## config.mk

```make
export PLATFORM = asap7
export DESIGN_NAME = pcie_egress_scheduler_flat
export DESIGN_NICKNAME = d
export VERILOG_FILES = /design/src/rtl/pcie_egress_scheduler_pkg.sv /design/src/rtl/pcie_egress_scheduler_if.sv /design/src/rtl/pcie_egress_scheduler_tag_pool.sv /design/src/rtl/pcie_egress_scheduler.sv /design/src/flat_wrapper.sv
export SDC_FILE = /design/constraint.sdc
export NUM_CORES = 1
export LEC_CHECK = 0
export ABC_CLOCK_PERIOD_IN_PS = 1480
export BUFFER_PORTS_ARGS = -buffer_cell BUFx2_ASAP7_75t_R
export CAP_MARGIN = 40
export CORE_MARGIN = 3
export CORE_UTILIZATION = 40
export CORNER = TC
export DETAILED_ROUTE_END_ITERATION = 16
export GPL_ROUTABILITY_DRIVEN = 0
export MAX_ROUTING_LAYER = M5
export PLACE_DENSITY = 0.67
export RECOVER_POWER = 50
export SETUP_SLACK_MARGIN = 50.0
export SLEW_MARGIN = 10
export SYNTH_ARGS = -nofsm -noshare
export SYNTH_HDL_FRONTEND = slang
export SYNTH_SLANG_ARGS = --single-unit
```

## constraint.sdc

```tcl
# times in ps, capacitances in fF
create_clock -name clk -period 1480 [get_ports clk]
set_input_delay 222 -clock clk [delete_from_list [all_inputs] [get_ports clk]]
set_output_delay 222 -clock clk [all_outputs]
set_load 3 [all_outputs]
```

## src/rtl/pcie_egress_scheduler_pkg.sv

```systemverilog
// rtl/pcie_egress_scheduler_pkg.sv - shared encodings and command codes for the egress scheduler
package pcie_egress_scheduler_pkg;

  // TLP fmt/type bytes for 64-bit-address memory write and memory read
  localparam logic [7:0] PCIE_MWR_64B = 8'h60;
  localparam logic [7:0] PCIE_MRD_64B = 8'h20;

  typedef enum logic [1:0] {
    ST_IDLE    = 2'd0,
    ST_ISSUE   = 2'd1,
    ST_RELEASE = 2'd2
  } state_e;

  typedef enum logic {
    CH_WR = 1'b0,
    CH_RD = 1'b1
  } chan_e;

endpackage

```

## src/rtl/pcie_egress_scheduler_if.sv

```systemverilog
// rtl/pcie_egress_scheduler_if.sv - scheduler to egress engine handshake and header bus
interface pcie_egress_scheduler_if;
  logic        enable;
  logic        finished;
  logic [7:0]  command;
  logic [13:0] flags;
  logic [63:0] address;
  logic [15:0] requester_id;
  logic [7:0]  tag;
  logic [9:0]  dword_cnt;

  modport master (
    output enable, command, flags, address, requester_id, tag, dword_cnt,
    input  finished
  );

  modport slave (
    input  enable, command, flags, address, requester_id, tag, dword_cnt,
    output finished
  );
endinterface

```

## src/rtl/pcie_egress_scheduler_tag_pool.sv

```systemverilog
// rtl/pcie_egress_scheduler_tag_pool.sv - read-tag allocation bitmap with lowest-free pick and release checking
module pcie_tag_pool #(
  parameter int TAG_COUNT = 32
) (
  input  logic       clk,
  input  logic       rst,
  input  logic       alloc_stb_i,
  output logic [7:0] alloc_tag_o,
  output logic       free_avail_o,
  input  logic       release_stb_i,
  input  logic [7:0] release_tag_i,
  output logic [8:0] count_o,
  output logic       error_o
);
  localparam int TW = (TAG_COUNT > 1) ? $clog2(TAG_COUNT) : 1;

  logic [TAG_COUNT-1:0] alloc_q, alloc_d;
  logic [8:0]           count_q, count_d;
  logic                 error_q;
  logic [TW-1:0]        free_idx;
  logic                 rel_in_range;
  logic                 rel_valid;
  logic                 do_alloc;

  // Priority encoder: scanning from the top leaves the lowest free index
  always_comb begin
    free_idx = '0;
    for (int i = TAG_COUNT - 1; i >= 0; i--) begin
      if (!alloc_q[i]) free_idx = TW'(i);
    end
  end

  assign free_avail_o = ~&alloc_q;
  assign alloc_tag_o  = 8'(free_idx);
  assign rel_in_range = {1'b0, release_tag_i} < 9'(TAG_COUNT);
  assign rel_valid    = release_stb_i && rel_in_range && alloc_q[release_tag_i[TW-1:0]];
  assign do_alloc     = alloc_stb_i && free_avail_o;

  // Next pool state: allocation and release never target the same tag
  always_comb begin
    alloc_d = alloc_q;
    if (do_alloc) alloc_d[free_idx] = 1'b1;
    if (rel_valid) alloc_d[release_tag_i[TW-1:0]] = 1'b0;
    count_d = count_q + 9'(do_alloc) - 9'(rel_valid);
  end

  // Pool registers and one-cycle error flag for bad releases
  always_ff @(posedge clk) begin
    if (rst) begin
      alloc_q <= '0;
      count_q <= '0;
      error_q <= 1'b0;
    end else begin
      alloc_q <= alloc_d;
      count_q <= count_d;
      error_q <= release_stb_i && !rel_valid;
    end
  end

  assign count_o = count_q;
  assign error_o = error_q;
endmodule

```

## src/rtl/pcie_egress_scheduler.sv

```systemverilog
// rtl/pcie_egress_scheduler.sv - round-robin sharing of the egress engine between DMA write and read channels
module pcie_egress_scheduler
  import pcie_egress_scheduler_pkg::*;
#(
  parameter int         TAG_COUNT = 32,
  parameter logic [7:0] CMD_MWR   = PCIE_MWR_64B,
  parameter logic [7:0] CMD_MRD   = PCIE_MRD_64B
) (
  input  logic        clk,
  input  logic        rst,
  input  logic        i_enable,
  input  logic [13:0] i_flags,
  input  logic [15:0] i_pcie_id,
  input  logic        i_wr_req,
  input  logic [63:0] i_wr_address,
  output logic        o_wr_done,
  input  logic        i_rd_req,
  input  logic [63:0] i_rd_address,
  input  logic [9:0]  i_rd_dword_cnt,
  output logic        o_rd_done,
  output logic [7:0]  o_rd_tag,
  input  logic        i_tag_release_stb,
  input  logic [7:0]  i_tag_release,
  output logic [8:0]  o_tags_outstanding,
  output logic        o_tag_error,
  output logic        o_busy,
  pcie_egress_scheduler_if.master egress
);
  state_e      state_q;
  chan_e       last_q;
  logic        enable_q, wr_done_q, rd_done_q;
  logic [7:0]  command_q, tag_q, rd_tag_q;
  logic [13:0] flags_q;
  logic [63:0] address_q;
  logic [15:0] req_id_q;
  logic [9:0]  cnt_q;

  logic       free_avail;
  logic [7:0] alloc_tag;
  logic       wr_elig, rd_elig, any_elig, grant_rd, alloc_stb;

  assign wr_elig   = i_enable && i_wr_req;
  assign rd_elig   = i_enable && i_rd_req && free_avail;
  assign any_elig  = wr_elig || rd_elig;
  // On a tie the channel not granted last wins
  assign grant_rd  = rd_elig && (!wr_elig || (last_q == CH_WR));
  assign alloc_stb = (state_q == ST_IDLE) && grant_rd;

  pcie_tag_pool #(.TAG_COUNT(TAG_COUNT)) u_tag_pool (
    .clk           (clk),
    .rst           (rst),
    .alloc_stb_i   (alloc_stb),
    .alloc_tag_o   (alloc_tag),
    .free_avail_o  (free_avail),
    .release_stb_i (i_tag_release_stb),
    .release_tag_i (i_tag_release),
    .count_o       (o_tags_outstanding),
    .error_o       (o_tag_error)
  );

  // Grant/issue/release sequencer; all engine-facing fields are registered
  always_ff @(posedge clk) begin
    if (rst) begin
      state_q   <= ST_IDLE;
      last_q    <= CH_RD;
      enable_q  <= 1'b0;
      wr_done_q <= 1'b0;
      rd_done_q <= 1'b0;
      command_q <= '0;
      tag_q     <= '0;
      rd_tag_q  <= '0;
      flags_q   <= '0;
      address_q <= '0;
      req_id_q  <= '0;
      cnt_q     <= '0;
    end else begin
      wr_done_q <= 1'b0;
      rd_done_q <= 1'b0;
      case (state_q)
        ST_IDLE: begin
          if (any_elig) begin
            enable_q <= 1'b1;
            flags_q  <= i_flags;
            req_id_q <= i_pcie_id;
            if (grant_rd) begin
              last_q    <= CH_RD;
              command_q <= CMD_MRD;
              address_q <= i_rd_address;
              tag_q     <= alloc_tag;
              cnt_q     <= i_rd_dword_cnt;
            end else begin
              last_q    <= CH_WR;
              command_q <= CMD_MWR;
              address_q <= i_wr_address;
              tag_q     <= '0;
              cnt_q     <= '0;
            end
            state_q <= ST_ISSUE;
          end
        end
        ST_ISSUE: begin
          if (egress.finished) begin
            enable_q <= 1'b0;
            if (last_q == CH_RD) begin
              rd_done_q <= 1'b1;
              rd_tag_q  <= tag_q;
            end else begin
              wr_done_q <= 1'b1;
            end
            state_q <= ST_RELEASE;
          end
        end
        ST_RELEASE: begin
          if (!egress.finished) state_q <= ST_IDLE;
        end
        default: state_q <= ST_IDLE;
      endcase
    end
  end

  assign egress.enable       = enable_q;
  assign egress.command      = command_q;
  assign egress.flags        = flags_q;
  assign egress.address      = address_q;
  assign egress.requester_id = req_id_q;
  assign egress.tag          = tag_q;
  assign egress.dword_cnt    = cnt_q;
  assign o_wr_done           = wr_done_q;
  assign o_rd_done           = rd_done_q;
  assign o_rd_tag            = rd_tag_q;
  assign o_busy              = (state_q != ST_IDLE);
endmodule

```

## src/flat_wrapper.sv

```systemverilog
// flat-port wrapper written by rule: the top's interface ports become plain ports
module pcie_egress_scheduler_flat import pcie_egress_scheduler_pkg::*;
#(
  parameter int         TAG_COUNT = 32,
  parameter logic [7:0] CMD_MWR   = PCIE_MWR_64B,
  parameter logic [7:0] CMD_MRD   = PCIE_MRD_64B
)
  (clk, rst, i_enable, i_flags, i_pcie_id, i_wr_req, i_wr_address, o_wr_done, i_rd_req, i_rd_address, i_rd_dword_cnt, o_rd_done, o_rd_tag, i_tag_release_stb, i_tag_release, o_tags_outstanding, o_tag_error, o_busy, egress_enable, egress_command, egress_flags, egress_address, egress_requester_id, egress_tag, egress_dword_cnt, egress_finished);
  pcie_egress_scheduler_if egress_i ();
  input  logic clk;
  input  logic rst;
  input  logic i_enable;
  input  logic [13:0] i_flags;
  input  logic [15:0] i_pcie_id;
  input  logic i_wr_req;
  input  logic [63:0] i_wr_address;
  output logic o_wr_done;
  input  logic i_rd_req;
  input  logic [63:0] i_rd_address;
  input  logic [9:0] i_rd_dword_cnt;
  output logic o_rd_done;
  output logic [7:0] o_rd_tag;
  input  logic i_tag_release_stb;
  input  logic [7:0] i_tag_release;
  output logic [8:0] o_tags_outstanding;
  output logic o_tag_error;
  output logic o_busy;
  output wire logic [$bits(egress_i.enable)-1:0] egress_enable;
  output wire logic [$bits(egress_i.command)-1:0] egress_command;
  output wire logic [$bits(egress_i.flags)-1:0] egress_flags;
  output wire logic [$bits(egress_i.address)-1:0] egress_address;
  output wire logic [$bits(egress_i.requester_id)-1:0] egress_requester_id;
  output wire logic [$bits(egress_i.tag)-1:0] egress_tag;
  output wire logic [$bits(egress_i.dword_cnt)-1:0] egress_dword_cnt;
  input wire logic [$bits(egress_i.finished)-1:0] egress_finished;
  assign egress_enable = egress_i.enable;
  assign egress_command = egress_i.command;
  assign egress_flags = egress_i.flags;
  assign egress_address = egress_i.address;
  assign egress_requester_id = egress_i.requester_id;
  assign egress_tag = egress_i.tag;
  assign egress_dword_cnt = egress_i.dword_cnt;
  assign egress_i.finished = egress_finished;
  pcie_egress_scheduler #(.TAG_COUNT(TAG_COUNT), .CMD_MWR(CMD_MWR), .CMD_MRD(CMD_MRD)) u_core (.clk(clk), .rst(rst), .i_enable(i_enable), .i_flags(i_flags), .i_pcie_id(i_pcie_id), .i_wr_req(i_wr_req), .i_wr_address(i_wr_address), .o_wr_done(o_wr_done), .i_rd_req(i_rd_req), .i_rd_address(i_rd_address), .i_rd_dword_cnt(i_rd_dword_cnt), .o_rd_done(o_rd_done), .o_rd_tag(o_rd_tag), .i_tag_release_stb(i_tag_release_stb), .i_tag_release(i_tag_release), .o_tags_outstanding(o_tags_outstanding), .o_tag_error(o_tag_error), .o_busy(o_busy), .egress(egress_i));
endmodule
```

# After elaboration in Yosys (flattened, before gate mapping)
# Cells that the tools add are included.
word_totals:
  word_cells: 112
  ff_bits: 176
  n_memories: 0
  latch_bits: 0
  ram_bits: 0
  mem_bits_ro: 0
op_classes:
  magnitude_cmp: 5
  n_div: 0
  shifts: 0
  muxes: 54
  bitwise_logic: 6
  n_reduce_logical: 25
  add_sub_neg: 2
  multipliers: 0
  n_eq_ne: 5
ops:
  columns: ["op", "count"]
  rows:
  - ["$mux 5", 33]
  - ["$mux 32", 2]
  - ["$mux 64", 1]
  - ["$and 32x32->32", 1]
  - ["$not 32->32", 1]
  - ["$or 32x32->32", 1]
  - ["$reduce_and 32->1", 1]
  - ["$lt 5x6->1 const B", 2]
  - ["$logic_and 1x1->1", 11]
  - ["$demux 1 s5", 2]
  - ["$ge 5x1->1 const B", 2]
  - ["$mux 10", 1]
  - ["$add 9x1->9", 1]
  - ["$reduce_and 3->1", 3]
  - ["$sub 9x1->9", 1]
  - ["$lt 8x6->1 const B", 1]
  - ["$mux 1", 8]
  - ["$mux 7", 1]
  - ["$mux 2", 3]
  - ["$pmux 2 s3", 1]
  - ["$bmux 1 s5", 1]
  - ["$ne 2x2->1 const B", 2]
  - ["$reduce_bool 2->1", 2]
  - ["$logic_not 1->1", 3]
  - ["9 further kinds", 12]

# Depth between registers and ports, before layout
# Gate-level depths: netlist (run 1).
logic_depth:
  word_depth: 40
  depth_mapped: 17

# Hierarchy
# From an unflattened synthesis (run 1), not the netlist that was laid out.
unflattened:
  cells_unflattened: 1099
  area_unflattened_um2: 132.343
modules_own_cells:
  columns: ["mod", "area_each_um2", "instances", "seq_area_each_um2", "cells_per_inst"]
  rows:
  - ["pcie_egress_scheduler", 87.086, 1, 37.325, 723]
  - ["pcie_tag_pool", 45.256, 1, 12.247, 376]

# Least setup slack after synthesis (run 1)
# Ideal clock, no wire load.
synth_timing:
  kind: "input -> register"
  from: "input i_tag_release[1]"
  to: "register u_core.u_tag_pool.count_q[8] (netlist: u_core.u_tag_pool.count_o[8])"
  setup_slack_ps: 767.8
  setup_ps: 17.2
  path_buffers: 2
  stages: 17
  arrival_time_ps: 695.0
  cell_sequence: "BUFx3 BUFx2 NAND2x1 OA211x2 AO21x1 AO32x1 OR4x1 AND2x2 XNOR2x2 NOR2x1 FAx1 AO21x1 AO21x1 AND4x1 AO21x1 XNOR2x2 AND2x2"
synth_via:
  elab_chain_cells: 4
  elab_cells_between_ends: 6
  classes_between: "add/sub: 1; order compare: 1; mux: 2; reduce/logical: 2"
synth_rtl:
  columns: ["item", "line_no", "rtl"]
  rows:
  - ["start: declaration", "flat_wrapper.sv:24", "input logic [7:0] i_tag_release;"]
  - ["$lt 8x6->1 or $bmux 1 s5 (tied branches)", "pcie_egress_scheduler_tag_pool.sv:35, pcie_egress_scheduler_tag_pool.sv:36", null]
  - ["$logic_and 1x1->1 or $mux 1 (tied branches)", "pcie_egress_scheduler_tag_pool.sv:36", "assign rel_valid = release_stb_i && rel_in_range && alloc_q[release_tag_i[TW-1:0]];"]
  - ["$logic_and 1x1->1 (*)", "pcie_egress_scheduler_tag_pool.sv:36", null]
  - ["$sub 9x1->9 (*)", "pcie_egress_scheduler_tag_pool.sv:44", "count_d = count_q + 9'(do_alloc) - 9'(rel_valid);"]
  - ["end signal: assignment", "pcie_egress_scheduler_tag_pool.sv:55", "count_q <= count_d;"]
  - ["end: declaration", "pcie_egress_scheduler_tag_pool.sv:18", "logic [8:0] count_q, count_d;"]
# Every way passes the cells marked *; elsewhere a longest branch is shown, timed or not. The select of a mux whose other input is x is not followed.
# A chain may end at the register's enable or synchronous reset.

# Final worst setup path (run 1)
# Same ends and word-level chain as after synthesis.

==> key figures, run 1 <==
Outcome
  • Status: complete, but fails checks
  • Failing checks: slew limit

Yosys
  • Top post-synthesis cells by count: INVx1, DFFHQNx1, AND2x2
  • Seq/Total Area, Yosys: 0.398
  • Syn_area_per_cell: 0.130 µm²
  • Netlist cell types: 35
  • Top cells by area, synth: DFFHQNx1, AO222x2, AND2x2, INVx1, OA211x2
  • Synthesized cell area: about 120 µm²
  • Yosys top cell by area: DFFHQNx1
  • Ys Warns: 1
  • Post-synthesis register bit count: between 150 and 200
  • Cells after synthesis: between 900 and 1000
  • Synth top area share: 0.398
  • Count leader, synth: INVx1
  • Most used DFF post-synth: DFFHQNx1
  • Async SR Flop Fraction: 0

Detailed routing
  • DR WL/cell: 2.88 µm
  • Initial DRC Count: 251
  • M4 wire len: roughly 460 µm
  • DR DRC count: 0
  • Antenna-violating nets left: 0
  • Vias per cell: ~7.4
  • DR vias: 9909
  • DR pass1 iterations: 4
  • M2 wire length: around 1500 µm
  • M3 wire length: 1590 µm
  • DRT Wirelength: 3860 µm

Worst setup path
  • CP Max Fanout: 36
  • CP Launch Type: primary input
  • Critical Path End Type: flop
  • Worst EP required: 1553 ps
  • Arrival @ worst endpoint: about 760 ps
  • Crit Path Category: primary input to flop

Timing
  • Fin crit period: ~700 ps
  • Final Hold Fails: 0
  • # setup viols final: 0
  • Maximum clock rate: about 1500 MHz
  • Clock Skew: 7.05 ps
  • Slew Viols, Final: 25
  • Worst Max-Slew Pin Slew: around 330 ps
  • Crit share post-route: 0.463
  • RSZ-0062 raised after global routing: no
  • Setup TNS: 0 ps
  • Max-slew headroom: -0.0188
  • Worst hold margin: approximately 63 ps

Final layout
  • Fraction of layout instances using a drive strength above 1: 0.531
  • Cell area after layout: 148 µm²
  • Final Net Count: approximately 1400
  • Area added between synthesis and finish: 23.2%
  • Diode count: 0

Power and ir drop
  • Max VDD drop: roughly 740 µV
  • Sequential share of power: 0.430
  • Combinational power share: 0.206
  • Net Sw Frac: 0.264
  • Power Density: around 2300 mW/mm²
  • NetSw: ~0.00009 W
  • Clock power frac: 0.364
  • Design Power: 0.000340 W
  • Int Pwr: ~0.00025 W
  • Leak pwr: between 100 and 150 nW

Floorplanning
  • Io pins: approximately 330
  • Die W: 23.3 µm
  • Die area: about 540 µm²
  • Starting Density: 0.409
  • Row Count: 63
  • Core Region: 294 µm²
  • Die extent in y: about 23 µm

Clocking
  • Clock Latency Late Sink: between 80 and 90 ps
  • Clk slew on worst S/H paths: between 15 and 20 ps
  • CTS H-tree lvls: 4
  • Root buffer cell: BUFx4
  • Sink Count: ~160
  • Post-CTS Setup Bufs: 0
  • CTS tree: done
  • TritonCTS Buffers: 17
  • Post-CTS Resized: 0
  • Clk buf depth: 2
  • Cts hold-fix bufs: 0

Job
  • Max cap viols: 0

Global route
  • Gr usage total: 0.106
  • First-pass GRT wire length: approximately 5500 µm
  • Gr ovfl total: 0
  • Vias in the first global route: 8824
  • Largest net degree at the start of global routing: between 70 and 80

Place
  • DP Wirelength: about 3000 µm
  • Input/output buffers: 312
  • Post-Place Cell Area: roughly 140 µm²

Hold path
  • Min-delay worst type: flop to flop
[power groups by stage]
stage,clock network [W],logic (W),registers (W)
after global placement,0,0.0000693,0.000151
after floorplan,0,0.0000505,0.000150
after global routing,0.000130,0.0000733,0.000146
final,0.000124,0.0000701,0.000146
after CTS,0.000126,0.0000701,0.000146
after detailed placement,0,0.0000698,0.000151
[through the flow]
step	utilization	setup WS, ps	instances
6_report	0.504	795	1338
2_1_floorplan	-	768	938
3_5_place_dp	0.483	719	1306
3_3_place_gp	0.481	726	1304
5_1_grt	0.504	786	1338
4_1_cts	0.503	805	1336
[metal layers]
| metal | up-vias | part of all wire | GRT usage |
|---|---|---|---|
| M1 | 3770 | - | - |
| M2 | 5192 | 0.38 | 0.179 |
| M3 | 735 | 0.41 | 0.147 |
| M4 | 212 | 0.12 | 0.0358 |
| M5 | 0 | 0.085 | 0.0373 |
| M6 | 0 | 0 | - |
| M7 | - | 0 | - |
[worst max-delay path, cell delays in order]
cell and delay [ps]:
BUFx2 68, NAND2x1 16, OA211x2 40, AO21x1 23, AO32x1 30, OR4x1 53
AND2x2 35, XNOR2x2 33, NOR2x1 14, FAx1 48, AO21x1 36, AO21x1 26
AND4x1 32, AO21x1 18, XNOR2x2 35, AND2x2 19
[cells by family after synthesis]
| logic type | after synthesis | synth area share |
|---|---|---|
| AND/OR/NAND/NOR | 263 | 0.199 |
| XOR/XNOR | 12 | 0.0160 |
| AO/OA/AOI/OAI | 237 | 0.272 |
| flip-flops | 164 | 0.398 |
| other | 1 | 0.000364 |
| adder cells (fa/ha/maj) | 1 | 0.00170 |
| buffers and inverters | 249 | 0.113 |
[flip-flops by register name (all words and copies together), names as in the netlist]
| register | count |
|---|---|
| u_core.egress.address | 64 |
| u_core.egress.command | 2 |
| u_core.egress.dword_cnt | 10 |
| u_core.egress.enable | 1 |
| u_core.egress.flags | 14 |
| u_core.egress.requester_id | 16 |
| u_core.egress.tag | 5 |
| u_core.last_q | 1 |
| u_core.o_rd_done | 1 |
| u_core.o_rd_tag | 5 |
| u_core.o_wr_done | 1 |
| u_core.state_q | 2 |
| u_core.u_tag_pool.alloc_q | 32 |
| u_core.u_tag_pool.count_o | 9 |
| u_core.u_tag_pool.error_o | 1 |
[worst paths after layout]
kind / start / endpoint / slack [ps] / cells past startpoint
max: i_tag_release[1] / u_core.u_tag_pool.count_o[8] / 795 / 16
min: u_core.egress.tag[0] / u_core.egress.tag[0] / 63 / 2
max reg2reg: u_core.u_tag_pool.alloc_q[31] / u_core.u_tag_pool.count_o[8] / 898 / 13
min reg2reg: u_core.egress.tag[0] / u_core.egress.tag[0] / 63 / 2
[cells in the final DEF (no fill, tap or decap), types with 2 or more instances in the layout]
| cell | instances |
|---|---|
| AND5x1 | 3 |
| DFFHQNx1 | 164 |
| OR4x1 | 18 |
| AOI22x1 | 2 |
| INVx3 | 3 |
| AO21x1 | 18 |
| XNOR2x2 | 11 |
| AO222x2 | 64 |
| OAI21x1 | 2 |
| BUFx6f | 3 |
| BUFx3 | 2 |
| NOR2x1 | 23 |
| NAND2x1 | 22 |
| BUFx24 | 3 |
| AND3x1 | 20 |
| BUFx10 | 19 |
| AND2x2 | 100 |
| INVx1 | 172 |
| OA21x2 | 24 |
| AOI211x1 | 30 |
| NOR3x1 | 4 |
| OA211x2 | 53 |
| AO32x1 | 30 |
| AOI21x1 | 6 |
| OR2x2 | 37 |
| AND4x1 | 6 |
| BUFx2 | 316 |
| INVx6 | 2 |
| TIELOx1 | 12 |
| OR3x1 | 28 |
| OAI22x1 | 2 |
| AO31x2 | 2 |
| AO22x1 | 3 |
[layout make-up]
class,count,area [µm²]
clock buffer,23,4.93
clock inverter,7,0.875
fill,1536,146
inverter,172,7.52
multi-input combinational,513,58.7
sequential,164,47.8
tap,126,3.67
tie,12,0.525
timing repair buffer,321,24.0
(Power assumes the default switching activity.)
==> run 2: changes to the inputs <==
--- a/config.mk
+++ b/config.mk
@@ -5,7 +5,7 @@
 export SDC_FILE = /design/constraint.sdc
 export NUM_CORES = 1
 export LEC_CHECK = 0
-export ABC_CLOCK_PERIOD_IN_PS = 1480
+export ABC_CLOCK_PERIOD_IN_PS = 630
 export BUFFER_PORTS_ARGS = -buffer_cell BUFx2_ASAP7_75t_R
 export CAP_MARGIN = 40
 export CORE_MARGIN = 3
@@ -14,7 +14,7 @@
 export DETAILED_ROUTE_END_ITERATION = 16
 export GPL_ROUTABILITY_DRIVEN = 0
 export MAX_ROUTING_LAYER = M5
-export PLACE_DENSITY = 0.67
+export PLACE_DENSITY = 0.69
 export RECOVER_POWER = 50
 export SETUP_SLACK_MARGIN = 50.0
 export SLEW_MARGIN = 10
==> constraint.sdc (replaced) <==
# times in ps, capacitances in fF
create_clock -name clk -period 630 [get_ports clk]
set_input_delay 94.5 -clock clk [delete_from_list [all_inputs] [get_ports clk]]
set_output_delay 94.5 -clock clk [all_outputs]
set_load 3 [all_outputs]
==> run 2 against run 1 <==
  * The run now ends clean
  * Global-route usage down 0.085 points
  * Flip-flop and latch count unchanged
  * Sequential power up 130%
  * Via count down 0.77%
  * Power rose to 2.5 times the previous value
  * Clock-buffer cell count up 3
  * Combinational power up 130%
==> key figures, run 2 (synthesis gave the netlist of run 1 again) <==
Clocking
  • Post-CTS Resized: 0 (unchanged)
  • CTS H-tree lvls: 4 (unchanged)
  • Post-CTS Setup Bufs: 0 (unchanged)
  • Root buffer cell: BUFx4 (unchanged)
  • CTS tree: done (unchanged)
  • Cts hold-fix bufs: 0 (unchanged)
  • Sink Count: 164 (unchanged)
  • Clk buf depth: 2 (unchanged)
  • Clk slew on worst S/H paths: 19 ps (was 16 ps)
  • Clock Latency Late Sink: 87 ps (was 86 ps)
  • TritonCTS Buffers: 17 (unchanged)

Worst setup path
  • Worst path most repeated cell: AO21x1 (unchanged)
  • Critical Path End Type: flop (unchanged)
  • Worst r2r src: u_core.u_tag_pool.alloc_q[30] (was u_core.u_tag_pool.alloc_q[31])
  • R2R Setup Slk: 98 ps (was 898 ps)
  • Crit path launch: u_core.u_tag_pool.alloc_q[30] (was i_tag_release[1])
  • Register-to-Register Path Depth: 13 (unchanged)
  • Worst setup path endpoint: u_core.u_tag_pool.count_o[8] (unchanged)
  • Max incr delay on CP: 72 ps (was 68 ps)
  • Crit Path Category: flop to flop (was primary input to flop)
  • Crit path cell chain: OR4x1 > OR4x1 > OR3x1 > AND2x2 > NAND2x1 > NAND2x1 > FAx1 > AO21x1 > AO21x1 > AND4x1 > AO21x1 > XNOR2x2 > AND2x2 (was BUFx2 > NAND2x1 > OA211x2 > AO21x1 > AO32x1 > OR4x1 > AND2x2 > XNOR2x2 > NOR2x1 > FAx1 > AO21x1 > AO21x1 > AND4x1 > AO21x1 > XNOR2x2 > AND2x2)
  • CP Max Fanout: 15 (was 36)
  • CP max stage cell: DFFHQNx1 (was BUFx2)
  • CP Launch Type: flop (was primary input)
  • Arrival @ worst endpoint: 611 ps (was 758 ps)
  • Worst EP required: 709 ps (was 1553 ps)
  • R2r endpoint: u_core.u_tag_pool.count_o[8] (unchanged)

Detailed routing
  • Initial DRC Count: 237 (was 251)
  • Vias per cell: 7.32 (was 7.41)
  • DR DRC count: 0 (unchanged)
  • DR vias: 9833 (was 9909)
  • DR WL/cell: 2.86 µm (was 2.88 µm)
  • DRT Wirelength: 3850 µm (was 3860 µm)
  • Antenna-violating nets left: 0 (unchanged)
  • DR pass1 iterations: 4 (unchanged)

Timing
  • Fin crit period: ~530 ps
  • # setup viols final: 0 (unchanged)
  • Worst Max-Slew Pin Slew: 246 ps (was 326 ps)
  • Slew Viols, Final: 0 (was 25)
  • Final Hold Fails: 0 (unchanged)
  • Maximum clock rate: about 1900 MHz
  • Crit share post-route: 0.845
  • Setup TNS: 0 ps (unchanged)
  • Final setup margin: 97.7 ps (was 795 ps)
  • Max-slew headroom: 0.231 (was -0.0188)
  • Clock Skew: 7.20 ps (was 7.05 ps)
  • RSZ-0062 raised after global routing: no (unchanged)

Outcome
  • Status: finished, final reports clean (was complete, but fails checks)

Floorplanning
  • Core Region: 294 µm² (unchanged)
  • Die W: 23.3 µm (unchanged)
  • Die area: 545 µm² (unchanged)
  • Starting Density: 0.409 (unchanged)
  • Row Count: 63 (unchanged)
  • Io pins: 325 (unchanged)
  • Die extent in y: 23.3 µm (unchanged)

Final layout
  • Fraction of layout instances using a drive strength above 1: 0.532 (was 0.531)
  • Area added between synthesis and finish: 24.8% (was 23.2%)
  • Cell area after layout: 150 µm² (was 148 µm²)
  • Fillers: 1521 (was 1536)
  • Most common cell after layout, fill and taps aside: BUFx2 (unchanged)
  • Commonest non-fill, non-tap cells in the layout: BUFx2, INVx1, DFFHQNx1 (unchanged)
  • Max reg flops: 64 (unchanged)
  • Diode count: 0 (unchanged)
  • Final Net Count: 1389 (was 1385)

Global route
  • Gr usage total: 0.105 (was 0.106)
  • First-pass GRT wire length: 5390 µm (was 5450 µm)
  • Gr ovfl total: 0 (unchanged)
  • Vias in the first global route: 8680 (was 8824)
  • Largest net degree at the start of global routing: 107 (was 72)

Job
  • Max cap viols: 0 (unchanged)

Power and ir drop
  • Power Density: 5740 mW/mm² (was 2300 mW/mm²)
  • Design Power: 0.000861 W (was 0.000340 W)
  • Max VDD drop: 2200 µV (was 741 µV)
  • Leak pwr: 138 nW (was 136 nW)

Place
  • DP Wirelength: 3010 µm (was 3020 µm)
  • Input/output buffers: 312 (unchanged)
  • Post-Place Cell Area: 143 µm² (was 142 µm²)
  • Pre-CTS setup slack: 28.9 ps (was 719 ps)

Hold path
  • Min-delay worst type: primary input to flop (was flop to flop)
run 2: cell count changes in the layout (fill, tap and decap cells not counted), sizes merged:
cell / before / now
INV: 178 / 174
CKINVDC: 1 / 3
BUF: 344 / 351
run 2: worst max-delay path, delay by kind of cell, from the launching register on:
kind                     cells  cell delay, ps
AND/OR/NAND/NOR              8             286
flip-flops                   1              72
AO/OA/AOI/OAI                3              80
adder cells (fa/ha/maj)      1              49
XOR/XNOR                     1              34
run 2: layout make-up:
class	instances	area (µm²)	area share
timing repair buffer	325	24.2	0.161
tap	126	3.67	0.0245
multi-input combinational	513	58.7	0.391
clock buffer	26	6.43	0.0428
sequential	164	47.8	0.319
tie	12	0.525	0.00350
clock inverter	5	1.22	0.00816
inverter	172	7.52	0.0501
run 2: power by group:
part | internal [W] | switching, W | total [W]
clock | 0.000224 | 0.000130 | 0.000354
combinational | 0.0000822 | 0.0000819 | 0.000164
sequential | 0.000335 | 0.00000793 | 0.000343
total | 0.000641 | 0.000220 | 0.000861
run 2: worst min-delay path by stage:
stage | startpoint | endpoint | slack, ps | cells past startpoint
floorplan | u_core.egress.tag[0] | u_core.egress.tag[0] | 60 | 2
global placement | u_core.egress.tag[0] | u_core.egress.tag[0] | 62 | 2
detailed placement | u_core.egress.tag[0] | u_core.egress.tag[0] | 62 | 2
CTS | egress_finished | u_core.state_q[1] | 24 | 2
global route | egress_finished | u_core.state_q[1] | 24 | 2
finish | egress_finished | u_core.state_q[1] | 29 | 2
run 2: metal layers:
layer / vias up / track usage / wire length [µm]
M1: 3779 / - / -
M3: 713 / 0.148 / 1630
M2: 5135 / 0.179 / 1500
M6: 0 / - / 0
M4: 206 / 0.0300 / 408
M7: - / - / 0
M5: 0 / 0.0369 / 312
run 2: stage by stage:
stage               hold WS [ps]   util  instances
detailed placement          62.0  0.487       1312
finish                      29.3  0.511       1343
floorplan                   60.1      -        938
CTS                         23.6  0.513       1343
global route                24.1  0.511       1343
global placement            62.3  0.484       1309
==> run 3: changes to the inputs <==
--- a/config.mk
+++ b/config.mk
@@ -5,7 +5,7 @@
 export SDC_FILE = /design/constraint.sdc
 export NUM_CORES = 1
 export LEC_CHECK = 0
-export ABC_CLOCK_PERIOD_IN_PS = 630
+export ABC_CLOCK_PERIOD_IN_PS = 508
 export BUFFER_PORTS_ARGS = -buffer_cell BUFx2_ASAP7_75t_R
 export CAP_MARGIN = 40
 export CORE_MARGIN = 3
@@ -14,7 +14,7 @@
 export DETAILED_ROUTE_END_ITERATION = 16
 export GPL_ROUTABILITY_DRIVEN = 0
 export MAX_ROUTING_LAYER = M5
-export PLACE_DENSITY = 0.69
+export PLACE_DENSITY = 0.67
 export RECOVER_POWER = 50
 export SETUP_SLACK_MARGIN = 50.0
 export SLEW_MARGIN = 10
==> constraint.sdc (replaced) <==
# times in ps, capacitances in fF
create_clock -name clk -period 508 [get_ports clk]
set_input_delay 76.2 -clock clk [delete_from_list [all_inputs] [get_ports clk]]
set_output_delay 76.2 -clock clk [all_outputs]
set_load 3 [all_outputs]
==> run 3 against run 2 <==
  * Register-to-register slack got worse by 71 ps
  * Utilization rose by 1.1 points
  * Global-route usage rose by 0.36 points
  * Largest cell class unchanged
  * Highest routed layer unchanged
==> key figures, run 3 (synthesis gave the netlist of run 1 again) <==
Clocking
  • CTS H-tree lvls: 4 (unchanged)
  • Sink Count: 164 (unchanged)
  • Clock Latency Late Sink: 86 ps (was 87 ps)
  • Cts hold-fix bufs: 0 (unchanged)
  • TritonCTS Buffers: 17 (unchanged)
  • CTS tree: done (unchanged)
  • Clk buf depth: 2 (unchanged)
  • Clk slew on worst S/H paths: 16 ps (was 19 ps)
  • Root buffer cell: BUFx4 (unchanged)

Detailed routing
  • M4 wire len: 534 µm (was 408 µm)
  • M3 wire length: 1660 µm (was 1630 µm)
  • DR WL/cell: 2.85 µm (was 2.86 µm)
  • Antenna-violating nets left: 0 (unchanged)
  • Vias per cell: 7.27 (was 7.32)
  • M2 wire length: 1480 µm (was 1500 µm)
  • Initial DRC Count: 255 (was 237)
  • DR DRC count: 0 (unchanged)
  • DR pass1 iterations: 4 (unchanged)
  • DR vias: 10099 (was 9833)
  • DRT Wirelength: 3960 µm (was 3850 µm)

Place
  • DP Wirelength: 3090 µm (was 3010 µm)
  • Placed insts: 1342 (was 1312)
  • Pre-CTS setup slack: -27.6 ps (was 28.9 ps)
  • Input/output buffers: 312 (unchanged)

Global route
  • Gr ovfl total: 0 (unchanged)
  • Largest net degree at the start of global routing: 107 (unchanged)
  • Vias in the first global route: 8925 (was 8680)
  • First-pass GRT wire length: 5560 µm (was 5390 µm)
  • Gr usage total: 0.108 (was 0.105)

Worst setup path
  • CP Launch Type: flop (unchanged)
  • CP max stage cell: DFFHQNx1 (unchanged)
  • CP Max Fanout: 7 (was 15)
  • Worst r2r src: u_core.u_tag_pool.alloc_q[2] (was u_core.u_tag_pool.alloc_q[30])
  • Arrival @ worst endpoint: 560 ps (was 611 ps)
  • Crit Path Category: flop to flop (unchanged)
  • Register-to-Register Path Depth: 14 (was 13)
  • CP top delay family: simple AND/OR/NAND/NOR gates (unchanged)
  • R2R Setup Slk: 27 ps (was 98 ps)
  • Critical Path End Type: flop (unchanged)
  • R2r endpoint: u_core.u_tag_pool.count_o[8] (unchanged)
  • Max incr delay on CP: 63 ps (was 72 ps)
  • Crit path cell chain: BUFx2 > OR4x1 > OR2x2 > OR3x1 > AND3x1 > XNOR2x2 > NOR2x1 > FAx1 > OA21x2 > AO21x1 > AND4x1 > AO21x1 > XNOR2x2 > AND2x2 (was OR4x1 > OR4x1 > OR3x1 > AND2x2 > NAND2x1 > NAND2x1 > FAx1 > AO21x1 > AO21x1 > AND4x1 > AO21x1 > XNOR2x2 > AND2x2)
  • CP Buf/Inv Count: 1 (was 0)
  • Worst EP required: 587 ps (was 709 ps)

Final layout
  • Fillers: 1558 (was 1521)
  • Commonest non-fill, non-tap cells in the layout: BUFx2, INVx1, DFFHQNx1 (unchanged)
  • Final Net Count: 1435 (was 1389)
  • Fraction of layout instances using a drive strength above 1: 0.552 (was 0.532)
  • Final cell count without fillers: 1390 (was 1343)
  • Max reg flops: 64 (unchanged)
  • Diode count: 0 (unchanged)
  • Most common cell after layout, fill and taps aside: BUFx2 (unchanged)
  • Area added between synthesis and finish: 27.4% (was 24.8%)

Floorplanning
  • Core Region: 294 µm² (unchanged)
  • Io pins: 325 (unchanged)
  • Die area: 545 µm² (unchanged)
  • Die extent in y: 23.3 µm (unchanged)
  • Row Count: 63 (unchanged)
  • Die W: 23.3 µm (unchanged)
  • Starting Density: 0.409 (unchanged)

Outcome
  • Status: finished, final reports clean (unchanged)

Timing
  • Clock Skew: 6.52 ps (was 7.20 ps)
  • Max-slew headroom: 0.228 (was 0.231)
  • Final setup margin: 26.9 ps (was 97.7 ps)
  • Maximum clock rate: 2080 MHz (was 1880 MHz)
  • Slew Viols, Final: 0 (unchanged)
  • Crit share post-route: 0.947 (was 0.845)
  • Fin crit period: 481 ps (was 532 ps)
  • # setup viols final: 0 (unchanged)
  • Final Hold Fails: 0 (unchanged)
  • Worst Max-Slew Pin Slew: 247 ps (was 246 ps)
  • RSZ-0062 raised after global routing: yes (was no)

Power and ir drop
  • Leak pwr: 145 nW (was 138 nW)
  • Power Density: 6640 mW/mm² (was 5740 mW/mm²)
  • Max VDD drop: 2720 µV (was 2200 µV)

Hold path
  • Hold EP: u_core.state_q[1] (unchanged)
  • Min-delay worst type: primary input to flop (unchanged)
  • Hold path cells: 2 (unchanged)
  • Hold Crit Start: egress_finished (unchanged)

Job
  • Max cap viols: 0 (unchanged)
run 3: cell types whose count changed in the layout (fill, tap and decap cells not counted), sizes merged:
| cell | previous run | this run |
|---|---|---|
| CKINVDC | 3 | 2 |
| BUF | 351 | 395 |
| INV | 174 | 178 |
run 3: report_power, final:
group	switching, W	internal, W
clock network	0.000161	0.000223
registers	0.00000886	0.000416
logic	0.000104	0.000105
run 3: layer usage:
layer / vias to the layer above / track usage / part of all wire
M6: 0 / - / 0
M5: 0 / 0.0331 / 0.074
M7: - / - / 0
M2: 5190 / 0.179 / 0.37
M1: 3872 / - / -
M3: 833 / 0.153 / 0.42
M4: 204 / 0.0432 / 0.13
run 3: how the worst max path moves through the flow:
| stage | startpoint | end | slack (ps) | depth (start not counted) |
|---|---|---|---|---|
| after floorplan | i_tag_release[1] | u_core.u_tag_pool.count_o[8] | -30 | 17 |
| final | u_core.u_tag_pool.alloc_q[2] | u_core.u_tag_pool.count_o[8] | 27 | 14 |
| after global placement | i_tag_release[1] | u_core.u_tag_pool.count_o[8] | -27 | 17 |
| after global routing | u_core.u_tag_pool.alloc_q[2] | u_core.u_tag_pool.count_o[8] | 11 | 14 |
| after detailed placement | i_tag_release[1] | u_core.u_tag_pool.count_o[8] | -28 | 17 |
| after CTS | u_core.u_tag_pool.alloc_q[23] | u_core.u_tag_pool.count_o[8] | 28 | 15 |
run 3: final cells by class:
cell class | instances | area (µm²) | area share
Sequential cell | 164 | 47.8 | 0.312
Multi-Input combinational cell | 513 | 58.9 | 0.384
Tie cell | 12 | 0.525 | 0.00343
Timing Repair Buffer | 371 | 28.3 | 0.185
Clock buffer | 24 | 5.15 | 0.0336
Inverter | 172 | 7.55 | 0.0493
Tap cell | 126 | 3.67 | 0.0240
Clock inverter | 8 | 1.31 | 0.00857
run 3: timing repair:
action | 4_1_cts | 5_1_grt
pin swaps | 8 | 2
resized for setup | 1 | 3
setup endpoints to repair | 6 | 75
gates cloned | 0 | 0
setup buffers | 10 | 5
run 3: through the flow:
| stage | hold WS, ps | power (W) | TNS [ps] | util | instance area (µm²) |
|---|---|---|---|---|---|
| after floorplan | 60.1 | 0.000584 | -29.8 | - | 121 |
| after global placement | 62.1 | 0.000646 | -43.6 | 0.494 | 145 |
| after detailed placement | 61.8 | 0.000646 | -47.4 | 0.494 | 145 |
| after CTS | 6.88 | 0.00102 | 0 | 0.519 | 153 |
| after global routing | 3.88 | 0.00104 | 0 | 0.521 | 153 |
| final | 9.77 | 0.00102 | 0 | 0.521 | 153 |
run 3: worst reg2reg max path: stages, from the launching register on:
cell      delay, ps
DFFHQNx1         63
BUFx2            37
OR4x1            43
OR2x2            33
OR3x1            36
AND3x1           25
XNOR2x2          34
NOR2x1           14
FAx1             36
OA21x2           35
AO21x1           19
AND4x1           31
AO21x1           18
XNOR2x2          34
AND2x2           19
